===== config.mk =====
export PLATFORM = asap7
export DESIGN_NAME = pipeline_sequencer
export DESIGN_NICKNAME = d
export VERILOG_FILES = /design/src/rtl/pipeline_sequencer.sv
export SDC_FILE = /design/constraint.sdc
export NUM_CORES = 1
export LEC_CHECK = 0
export BUFFER_PORTS_ARGS = -buffer_cell BUFx4_ASAP7_75t_R
export CAP_MARGIN = 20
export CELL_PAD_IN_SITES_DETAIL_PLACEMENT = 2
export CELL_PAD_IN_SITES_GLOBAL_PLACEMENT = 2
export CORE_AREA = 1 1 12.3 12.5
export CORNER = BC
export CTS_CLUSTER_DIAMETER = 30
export DETAILED_ROUTE_END_ITERATION = 7
export DIE_AREA = 0 0 13.3 13.5
export GPL_TIMING_DRIVEN = 0
export PLACE_DENSITY_LB_ADDON = 0.15
export SLEW_MARGIN = 5
export SYNTH_ARGS = -nofsm -noshare
export SYNTH_HDL_FRONTEND = slang
export SYNTH_SLANG_ARGS = --single-unit

===== constraint.sdc =====
# times in ps, capacitances in fF
create_clock -name CLK -period 300 [get_ports CLK]
set_clock_uncertainty 10 [all_clocks]
set_input_delay 90 -clock CLK [delete_from_list [all_inputs] [get_ports CLK]]
set_output_delay 90 -clock CLK [all_outputs]
set_load 2 [all_outputs]

===== src/rtl/pipeline_sequencer.sv =====
// Pipeline stall/flush sequencer: hazard priority (mem-wait > redirect > load-use), boot/halt/dflush FSM, perf counters, watchdog.
// Controls are combinational from state and hazards (0 cycles); counters and watchdog update one cycle later; stalls hold every stage.
module pipeline_sequencer #(
    parameter int CNT_W      = 16,
    parameter int WDOG_LIMIT = 1024
) (
    input  logic             CLK,
    input  logic             nRST,
    input  logic             ihit,
    input  logic             dhit,
    input  logic             dmem_req,
    input  logic             lu_hazard,
    input  logic             redirect_EX,
    input  logic             halt_MEM,
    input  logic             dflush_done,
    output logic             pipeline_ctrl,
    output logic             Write_IF_ID,
    output logic             flush_IF_ID,
    output logic             flush_ID_EX,
    output logic             pc_en,
    output logic             imemREN,
    output logic             dflush_req,
    output logic             halt,
    output logic [CNT_W-1:0] stall_cnt,
    output logic [CNT_W-1:0] bubble_cnt,
    output logic [CNT_W-1:0] flush_cnt,
    output logic             wdog_err
);
    typedef enum logic [1:0] {BOOT, RUN, DRAIN, HALT} state_t;

    localparam int              WD_W   = (WDOG_LIMIT > 0) ? $clog2(WDOG_LIMIT + 1) : 1;
    localparam logic [WD_W-1:0] WD_LIM = WD_W'(WDOG_LIMIT);

    state_t            state_q, state_d;
    logic [CNT_W-1:0]  stall_cnt_q, stall_cnt_d;
    logic [CNT_W-1:0]  bubble_cnt_q, bubble_cnt_d;
    logic [CNT_W-1:0]  flush_cnt_q, flush_cnt_d;
    logic [WD_W-1:0]   wdog_cnt_q, wdog_cnt_d;
    logic              wdog_err_q, wdog_err_d;

    logic run;
    logic adv;
    logic stall;

    assign run   = (state_q == RUN);
    assign adv   = run && ihit && (!dmem_req || dhit);
    assign stall = run && !adv;

    // Redirect outranks load-use: the bubble is subsumed by the flush and PC takes the target.
    assign pipeline_ctrl = adv;
    assign Write_IF_ID   = run && lu_hazard && !redirect_EX;
    assign flush_IF_ID   = adv && redirect_EX;
    assign flush_ID_EX   = adv && (redirect_EX || lu_hazard);
    assign pc_en         = adv && (redirect_EX || !lu_hazard);
    assign imemREN       = run;
    assign dflush_req    = (state_q == DRAIN);
    assign halt          = (state_q == HALT);
    assign stall_cnt     = stall_cnt_q;
    assign bubble_cnt    = bubble_cnt_q;
    assign flush_cnt     = flush_cnt_q;
    assign wdog_err      = wdog_err_q;

    function automatic logic [CNT_W-1:0] sat_inc(input logic [CNT_W-1:0] v);
        return (v == {CNT_W{1'b1}}) ? v : v + 1'b1;
    endfunction

    always_comb begin
        state_d = state_q;
        case (state_q)
            BOOT:    state_d = RUN;
            RUN:     if (adv && halt_MEM) state_d = DRAIN;
            DRAIN:   if (dflush_done) state_d = HALT;
            HALT:    state_d = HALT;
            default: state_d = BOOT;
        endcase
    end

    always_comb begin
        stall_cnt_d  = stall_cnt_q;
        bubble_cnt_d = bubble_cnt_q;
        flush_cnt_d  = flush_cnt_q;
        if (stall)
            stall_cnt_d = sat_inc(stall_cnt_q);
        if (adv && lu_hazard && !redirect_EX)
            bubble_cnt_d = sat_inc(bubble_cnt_q);
        if (adv && redirect_EX)
            flush_cnt_d = sat_inc(flush_cnt_q);
    end

    // Counter clears on any advance or outside RUN; it parks at the limit once reached.
    always_comb begin
        wdog_cnt_d = '0;
        wdog_err_d = wdog_err_q;
        if ((WDOG_LIMIT != 0) && stall) begin
            wdog_cnt_d = (wdog_cnt_q == WD_LIM) ? wdog_cnt_q : wdog_cnt_q + 1'b1;
            if (wdog_cnt_q == WD_LIM - 1'b1)
                wdog_err_d = 1'b1;
        end
    end

    always_ff @(posedge CLK or negedge nRST) begin
        if (!nRST) begin
            state_q      <= BOOT;
            stall_cnt_q  <= '0;
            bubble_cnt_q <= '0;
            flush_cnt_q  <= '0;
            wdog_cnt_q   <= '0;
            wdog_err_q   <= 1'b0;
        end else begin
            state_q      <= state_d;
            stall_cnt_q  <= stall_cnt_d;
            bubble_cnt_q <= bubble_cnt_d;
            flush_cnt_q  <= flush_cnt_d;
            wdog_cnt_q   <= wdog_cnt_d;
            wdog_err_q   <= wdog_err_d;
        end
    end
endmodule


### Word level (Yosys, flattened, before mapping)

Cells that the tools add are included.
W data, S select, Z words.

* add/sub/neg operators: 4
* equal/unequal tests: 11
* muxes and demuxes: 5
* bitwise gates (word level): 3
* reductions and logical operators: 24

Operators with widths (count)
* $add A16 B1 Y16 const B: 3
* $eq A16 B16 Y1 const B: 3
* $mux W11: 2
* $add A11 B1 Y11 const B: 1
* $eq A11 B10 Y1 const B: 1
* $eq A11 B11 Y1 const B: 1
* $logic_and A1 B1 Y1: 11
* $reduce_and A2 Y1: 5
* $pmux W2 S4: 1
* $eq A2 B2 Y1 const B: 2
* $logic_not A1 Y1: 4
* $mux W2: 2
* $ne A2 B2 Y1 const B: 2
* $logic_or A1 B1 Y1: 3
* $not A1 Y1: 3
* $eq A2 B1 Y1 const B: 1
* $logic_not A2 Y1: 1
* $ne A2 B1 Y1 const B: 1

* register bits: 62
* input bits: 9
* output and inout port bits: 57
* logic and storage cells: 53

### Depth between registers and ports, before layout

Gate-level depths: netlist of run 1.

* word-level depth: 6
* gate-level depth with buffers: 7
* depth with buffers taken out: 6

### Worst setup path before layout of run 1

No wires, ideal clock.

* path type: input to output
* from: input port dmem_req
* to: output port flush_ID_EX
* arrival time: 177.4 ps
* required time: 200.0 ps
* setup slack: 22.6 ps
* stages on the path: 5
* buffers on the path: 1
* cell sequence: INVx1 > OA21x2 > BUFx2 > AND2x2 > OA21x2

* longest elaborated chain between the ends: 4

Ends and longest elaborated chain
* start: declaration: RTL line 11 `input logic dmem_req,`
* $logic_not A1 Y1: RTL line 46 `assign adv = run && ihit && (!dmem_req || dhit);`
* $logic_or A1 B1 Y1: RTL line 46
* $logic_and A1 B1 Y1: RTL line 46
* net pipeline_ctrl: RTL line 16 `output logic pipeline_ctrl,`
* $logic_and A1 B1 Y1: RTL line 53 `assign flush_ID_EX = adv && (redirect_EX || lu_hazard);`
* end: declaration: RTL line 19 `output logic flush_ID_EX,`

The timed path passes the listed nets, and every way through them passes these cells.

### Worst setup path in the final report of run 1

* from: input port dmem_req
* to: output port pc_en

* longest elaborated chain between the ends: 4

Ends and longest elaborated chain
* $logic_not A1 Y1: RTL line 46
* $logic_or A1 B1 Y1: RTL line 46
* $logic_and A1 B1 Y1: RTL line 46
* $logic_and A1 B1 Y1: RTL line 54 `assign pc_en = adv && (redirect_EX || !lu_hazard);`
* end: declaration: RTL line 20 `output logic pc_en,`

No other way between the ends.

==> impl_metrics.yaml, run 1 <==
route:
  drc: 0
  post_drt_wl_per_cell_um: 1.81
  vias: 3311
  avgViaCountPerCell: 6.06
  first_iter_violations: 51
  first_pass_iters: 3
  wl_um: 990
  ant_nets: 0
finish:
  drive_above_1_share_pct: 34.0
  final_nets: 466
  fill_cells: 844
  final_util_pct: 48.5
  antenna_cells: 0
  stdcell_count: 546
  syn2layout_area_growth_pct: 31.1
sta:
  finalHoldViolCount: 0
  min_period_over_period_pct: 97.9
  setup_ws_ps: 6.40
  relSlewSlack_pct: 44.4
  min_period_ps: 294
  fmax_mhz: 3410
  final-setup-viol-count: 0
  worst_pin_slew_ps: 178
  drv_slew: 0
  rsz0062_at_grt: "false"
run:
  maxCapViolCount: 0
synth:
  yosys-top-cells-area: "DFFASRHQNx1 (50%), XNOR2x2 (9.2%), INVx1 (6.0%)"
  seq_area_frac_synth_pct: 49.8
  yosys.area.top_type_share_pct: 49.8
  synthArstFlopShare_pct: 100
  syn_inst: 315
  synth_cell_types: 32
  ys_warn_count: 1
  synth-main-ff-cell: "DFFASRHQNx1"
  avgSynthCellArea_um2: 0.150
  synth_area_um2: 47.2
  yosysTopAreaCell: "DFFASRHQNx1"
  synth_seq_cells: 62
pwr:
  power.leakage_nw: 36.4
  power.density_mw_per_mm2: 13600
  vdd_drop_max_mv: 5.87
critical_path:
  crit_path_end_kind: "primary output"
  critPathMaxFanout: 3
  path_class: "in2out"
  required_ps: 200
  cp_data_arrival_time_ps: 194
  cp-start-kind: "input port"
placed_design:
  post-place-cells: 525
  portBuffers: 65
  post-place-ws_ps: -20.7
  gp_routability_congestion: 0.523
  hpwl_um: 750
cts:
  cts_buffer_depth: 2
  cts_made_buffers: 9
  cts_root_buf: "BUFx4"
  htree_num_levels: 3
  cts_hold_buf: 0
  cts.sinks: 62
  path_clk_slew_ps: 16
  worstSkewPairLatency_ps: 46
  cts_tree: "done"
floorplan:
  die_x_um: 13.3
  rows: 42
  coreArea_um2: 127
  die-area_um2: 180
  die_h_um: 13.5
  start_util_pct: 37.0
  top_level_ports: 66
status:
  status: "completed"
min_path:
  hp-class: "reg2reg"
global_routing:
  track_usage_pct: 7.10
  grt-ovfl-total: 0
  grt_pass1_vias: 3318
  grt_pass1_wl_mm: 1.64
  grt_max_degree: 63
[cell usage in the layout, fill, tap and decap left out]
cell type    instances
OR3x1               18
AND4x1               5
OR5x1                7
AO21x1               2
OR2x4                2
OR2x2                4
AND3x1              12
NAND3x1              1
AND5x1               3
INVx1               64
OR4x1               20
NOR2x1              16
OA211x2              2
OAI21x1              5
BUFx3                5
NAND2x2              1
AND3x2               1
XNOR2x1              7
NOR3x1               1
AND2x2              14
XNOR2x2             27
OAI22x1              1
INVx2                1
OR4x2                3
BUFx2                3
OA21x2               7
XOR2x2               2
AO32x1               1
BUFx4               74
DFFASRHQNx1         62
NAND2x1             11
BUFx8                1
AOI21x1              7
BUFx6f               3
OR3x2                1
BUFx12               5
TIEHIx1             62
OR3x4                1
[state kept, by name, indices dropped and copies added (netlist names)]
signal / flops
flush_cnt: 16
wdog_cnt_q: 11
bubble_cnt: 16
state_q: 2
wdog_err: 1
stall_cnt: 16
[where the power goes]
| part | internal [mW] | switching, mW |
|---|---|---|
| combinational | 0.110 | 0.0884 |
| sequential | 0.287 | 0.0398 |
| clock | 0.202 | 0.113 |
| total | 0.599 | 0.241 |
[critical path, cell delays in order]
cell and delay [ps]:
BUFx4 16, INVx1 5, OA21x2 18, BUFx6f 13
AND2x2 16, OA21x2 16, BUFx4 18
[Yosys cell counts, types with 2 or more instances]
cell type and number:
XNOR2x1 7, OR5x1 7, XNOR2x2 27, OAI21x1 5, OR4x1 20, OR3x1 18, XOR2x2 2, BUFx2 3
AND4x1 5, AO21x1 2, OR2x4 2, OR2x2 4, OR4x2 3, INVx1 65, OA21x2 7, AND3x1 12
OA211x2 2, BUFx6f 2, AOI21x1 7, NAND2x1 12, AND2x2 14, NOR2x1 16, AND5x1 3, DFFASRHQNx1 62
[metal layers]
layer	share of wire (%)	wire length, um	vias to the layer above	global-route usage (%)
M2	38	380	1893	15.2
M5	3.7	37	0	2.79
M1	-	-	1237	-
M3	52	516	133	14.8
M6	0	0	0	0
M7	0	0	-	0
M4	5.7	56	48	1.96
[final cells by class]
| class | instances | area, um2 | area share [%] |
|---|---|---|---|
| clock buffers | 16 | 2.33 | 3.77 |
| repair buffers | 70 | 7.07 | 11.4 |
| tie cells | 62 | 2.71 | 4.39 |
| flip-flops and latches | 62 | 23.5 | 38.0 |
| well taps | 84 | 2.45 | 3.96 |
| inverters | 65 | 2.86 | 4.62 |
| multi-input cells | 182 | 20.3 | 32.9 |
| plain buffers | 5 | 0.583 | 0.943 |
[what timing repair did]
item / CTS / global route
setup buffers: 3 / 2
pin swaps: 1 / 1
endpoints found under the setup margin: 3 / 2
gates resized for setup: 5 / 0
[final timing paths]
path	to	start	slack, ps	cells past startpoint
worst max-delay path	pc_en	dmem_req	6	7
worst max register to register	flush_cnt[3]	flush_cnt[0]	63	6
worst min register to register	wdog_err	wdog_err	28	1
min in group asynchronous	flush_cnt[11]	nRST	39	1
max in group asynchronous	flush_cnt[3]	nRST	182	1
worst min-delay path	wdog_err	wdog_err	28	1
[kinds of logic after synthesis]
| family | count (synthesis) | synth area share, % |
|---|---|---|
| DFF | 62 | 49.8 |
| other | 1 | 0.0927 |
| and+or+nand+nor | 121 | 24.6 |
| AOI/OAI and AO/OA | 25 | 5.90 |
| buffers and inverters | 70 | 7.11 |
| xor gates and xnor gates | 36 | 12.5 |
[stage by stage]
stage | hold WS, ps | area (um2) | total power [mW] | TNS, ps
after floorplan | 25.9 | 49.8 | 0.445 | 0
after global placement | 27.3 | 58.9 | 0.529 | -44.7
after detailed placement | 27.2 | 58.9 | 0.532 | -47.6
after CTS | 28.0 | 61.7 | 0.847 | 0
after global routing | 29.2 | 61.8 | 0.866 | 0
final | 28.0 | 61.8 | 0.840 | 0
Power figures use the tool's default switching activity.
==> inputs of run 2 (changes only) <==
- CORE_AREA: 1 1 12.3 12.5 -> 1 1 14.9 15.1
- DIE_AREA: 0 0 13.3 13.5 -> 0 0 15.9 16.1
==> impl_metrics.yaml, run 2 (synthesis results as in run 1) <==
floorplan:
  die_x_um: 15.9
  start_util_pct: 24.8
  top_level_ports: 66
  die-area_um2: 256
  rows: 51
  die_h_um: 16.1
  coreArea_um2: 190
placed_design:
  placed_area_um2: 59.4
  gp_routability_congestion: 0.534
  post-place-cells: 543
  portBuffers: 65
  hpwl_um: 775
  post-place-ws_ps: -23.0
sta:
  drv_slew: 0
  min_period_ps: 294
  min_period_over_period_pct: 98.1
  setup_ws_ps: 5.65
  final-setup-viol-count: 0
  relSlewSlack_pct: 62.2
  fmax_mhz: 3400
  finalHoldViolCount: 0
  worst_pin_slew_ps: 121
  rsz0062_at_grt: "false"
cts:
  cts_buffer_depth: 2
  worstSkewPairLatency_ps: 47
  cts.sinks: 62
  path_clk_slew_ps: 15
  cts_made_buffers: 9
  cts_root_buf: "BUFx4"
  cts_hold_buf: 0
  htree_num_levels: 3
  cts_tree: "done"
route:
  wl_mm: 1.06
  ant_nets: 0
  first_pass_iters: 4
  vias: 3296
  first_iter_violations: 68
  post_drt_wl_per_cell_um: 1.87
  avgViaCountPerCell: 5.84
  drc: 0
pwr:
  power.leakage_nw: 35.8
  vdd_drop_max_mv: 2.34
  power.density_mw_per_mm2: 12700
  power_mw: 0.786
global_routing:
  grt_max_degree: 63
  grt_pass1_wl_mm: 1.68
  grt_pass1_vias: 3254
  grt-ovfl-total: 0
  track_usage_pct: 5.27
run:
  maxCapViolCount: 0
status:
  status: "completed"
finish:
  final_common_cell: "BUFx4"
  antenna_cells: 0
  stdcell_count: 564
  final_area_um2: 61.9
  syn2layout_area_growth_pct: 31.2
  final_nets: 466
  drive_above_1_share_pct: 34.2
  layout_common_cells: "BUFx4 (74), INVx1 (63), DFFASRHQNx1 (62), TIEHIx1 (62), XNOR2x2 (27)"
critical_path:
  required_ps: 200
  cp_data_arrival_time_ps: 194
  cp-start-kind: "input port"
  crit_path_end_kind: "primary output"
  path_class: "in2out"
  critPathMaxFanout: 3
min_path:
  hp-class: "reg2reg"
==> run 2: final cells by class <==
| type | count | area (um2) |
|---|---|---|
| repair buffers | 70 | 7.07 |
| well taps | 102 | 2.97 |
| clock buffers | 14 | 1.71 |
| tie cells | 62 | 2.71 |
| flip-flops and latches | 62 | 23.5 |
| plain buffers | 5 | 0.583 |
| fillers | 1069 | 128 |
| multi-input cells | 182 | 20.3 |
| clock inverters | 2 | 0.146 |
| inverters | 65 | 2.87 |
==> run 2: layer usage <==
layer	vias up	part of all wire (%)	GRT usage, %	wire (um)
M4	44	5.4	1.69	57
M1	1240	-	-	-
M6	0	0	0	0
M5	0	3.9	2.28	41
M7	-	0	0	0
M2	1890	44	12.2	464
M3	122	47	9.77	493
==> run 2: repair_timing <==
item | CTS | global route
gates resized for setup | 5 | 1
setup buffers | 5 | 0
setup endpoints to repair | 3 | 2
pin swaps | 1 | 0
==> run 2: power breakdown <==
group          leakage, nW  internal (mW)  switching (mW)
combinational         27.2          0.110          0.0875
clock                 1.48          0.143           0.118
sequential            7.15          0.287          0.0403
total                 35.8          0.540           0.246
==> run 2: path summary, 6_finish.rpt <==
check,startpoint,end,slack (ps),cells after the start
worst min register to register,wdog_err,wdog_err,27,1
worst max register to register,flush_cnt[0],flush_cnt[3],60,6
worst min-delay path,wdog_err,wdog_err,27,1
min in group asynchronous,nRST,bubble_cnt[5],52,1
max in group asynchronous,nRST,wdog_err,196,1
worst max-delay path,dmem_req,flush_ID_EX,6,7
==> run 2: stage by stage <==
stage / util [%] / setup TNS [ps] / hold slack (ps)
after floorplan: - / 0 / 25.9
after global placement: 31.2 / -53.2 / 27.5
after detailed placement: 31.2 / -54.4 / 27.3
after CTS: 32.5 / 0 / 27.8
after global routing: 32.5 / 0 / 28.6
final: 32.5 / 0 / 27.2
==> run 2: critical path, cell delays in order <==
cell and delay (ps):
BUFx4 16, INVx1 6, OA21x2 19, BUFx6f 13
AND2x2 16, OA21x2 16, BUFx4 18
==> inputs of run 3 (changes only) <==
==> constraint.sdc (replaced) <==
# times in ps, capacitances in fF
create_clock -name CLK -period 300 [get_ports CLK]
set_clock_uncertainty 10 [all_clocks]
set_input_delay 60 -clock CLK [delete_from_list [all_inputs] [get_ports CLK]]
set_output_delay 60 -clock CLK [all_outputs]
set_load 2 [all_outputs]
==> impl_metrics.yaml, run 3 (synthesis results as in run 1) <==
route:
  vias: 3278
  drc: 0
  wl_mm: 1.04
  route.m4.wl_um: 57
  wl_m3_um: 484
  m2Wirelength_um: 458
  first_pass_iters: 4
  avgViaCountPerCell: 5.86
  ant_nets: 0
  first_iter_violations: 59
  post_drt_wl_per_cell_um: 1.86
global_routing:
  grt-ovfl-total: 0
  grt_pass1_wl_mm: 1.65
  grt_pass1_vias: 3221
  grt_max_degree: 63
  track_usage_pct: 5.17
placed_design:
  gp_routability_congestion: 0.534
  portBuffers: 65
  hpwl_um: 775
  placed_area_um2: 59.4
finish:
  final_nets: 461
  layout_common_cells: "BUFx4 (74), INVx1 (65), DFFASRHQNx1 (62), TIEHIx1 (62), XNOR2x2 (27)"
  final_area_um2: 61.3
  drive_above_1_share_pct: 32.8
  fill_cells: 1060
  antenna_cells: 0
  final_common_cell: "BUFx4"
  final_util_pct: 32.2
  syn2layout_area_growth_pct: 30.0
cts:
  cts_made_buffers: 9
  htree_num_levels: 3
  cts_setup_buffers: 0
  path_clk_slew_ps: 15
  cts_tree: "done"
  cts_root_buf: "BUFx4"
  cts_buffer_depth: 2
  worstSkewPairLatency_ps: 47
  cts_resized: 0
  cts_hold_buf: 0
  cts.sinks: 62
pwr:
  vdd_drop_max_mv: 2.34
  power.density_mw_per_mm2: 12800
  power.leakage_nw: 35.2
floorplan:
  top_level_ports: 66
  start_util_pct: 24.8
  die-area_um2: 256
  die_h_um: 16.1
  die_x_um: 15.9
  rows: 51
  coreArea_um2: 190
critical_path:
  critPathMaxFanout: 8
  cpMostUsedCell: "INVx1"
  slowest_delay_ps: 48
  crit_path_end_kind: "primary output"
  slowest_stage: "DFFASRHQNx1"
  required_ps: 230
  r2r_start: "flush_cnt[0]"
  cp_data_arrival_time_ps: 214
  cp-start-kind: "flip-flop"
  cp_cell_sequence: "INVx1, NAND2x1, INVx1, AND2x2, OA21x2, BUFx4"
  path_class: "reg2out"
  crit_start: "state_q[0]"
sta:
  fmax_mhz: 3530
  min_period_ps: 284
  final-setup-viol-count: 0
  tns_ps: 0
  relSlewSlack_pct: 62.1
  drv_slew: 0
  worst_pin_slew_ps: 121
  rsz0062_at_grt: "false"
  finalHoldViolCount: 0
  min_period_over_period_pct: 94.5
min_path:
  hp-class: "in2async"
run:
  maxCapViolCount: 0
status:
  status: "completed"
==> run 3: path summary, 6_finish.rpt <==
kind,endpoint,slack (ps),depth (start not counted)
setup reg to reg,flush_cnt[3],60,6
min in group CLK,wdog_err,27,1
hold reg to reg,wdog_err,27,1
setup / recovery,flush_ID_EX,16,6
max in group asynchronous,wdog_err,226,1
hold / removal,bubble_cnt[5],23,1
==> run 3: worst max-delay path: cells and delay by family, from the launching register on <==
kind                   cells  cell delay (ps)
buffers and inverters      3               55
AND/OR/NAND/NOR            2               50
flip-flops                 1               48
AO/OA/AOI/OAI              1               13
==> run 3: stage by stage <==
stage	setup slack, ps	hold WS, ps	cells	power (mW)
floorplan	79.9	25.9	376	0.445
global placement	37.6	27.5	543	0.531
detailed placement	37.0	27.3	543	0.532
CTS	11.6	23.8	559	0.794
global route	3.19	22.7	559	0.815
finish	16.4	22.6	559	0.783
==> run 3: area by class of cell <==
| cell class | count | area (um2) | share of cell area [%] |
|---|---|---|---|
| Buffer | 5 | 0.510 | 0.833 |
| Clock inverter | 2 | 0.146 | 0.238 |
| Tie cell | 62 | 2.71 | 4.42 |
| Tap cell | 102 | 2.97 | 4.85 |
| Timing Repair Buffer | 65 | 6.63 | 10.8 |
| Multi-Input combinational cell | 182 | 20.3 | 33.1 |
| Clock buffer | 14 | 1.71 | 2.78 |
| Inverter | 65 | 2.84 | 4.64 |
| Sequential cell | 62 | 23.5 | 38.3 |
==> run 3: layer usage <==
layer | track usage (%) | vias up | part of all wire, %
M7 | 0 | - | 0
M6 | 0 | 0 | 0
M5 | 2.25 | 0 | 3.9
M4 | 1.66 | 46 | 5.5
M3 | 9.53 | 117 | 46
M2 | 12.1 | 1885 | 44
M1 | - | 1230 | -
==> run 3: report_power, final <==
part           switching [mW]  internal [mW]
logic                  0.0870          0.109
clock network           0.118          0.143
registers              0.0403          0.287
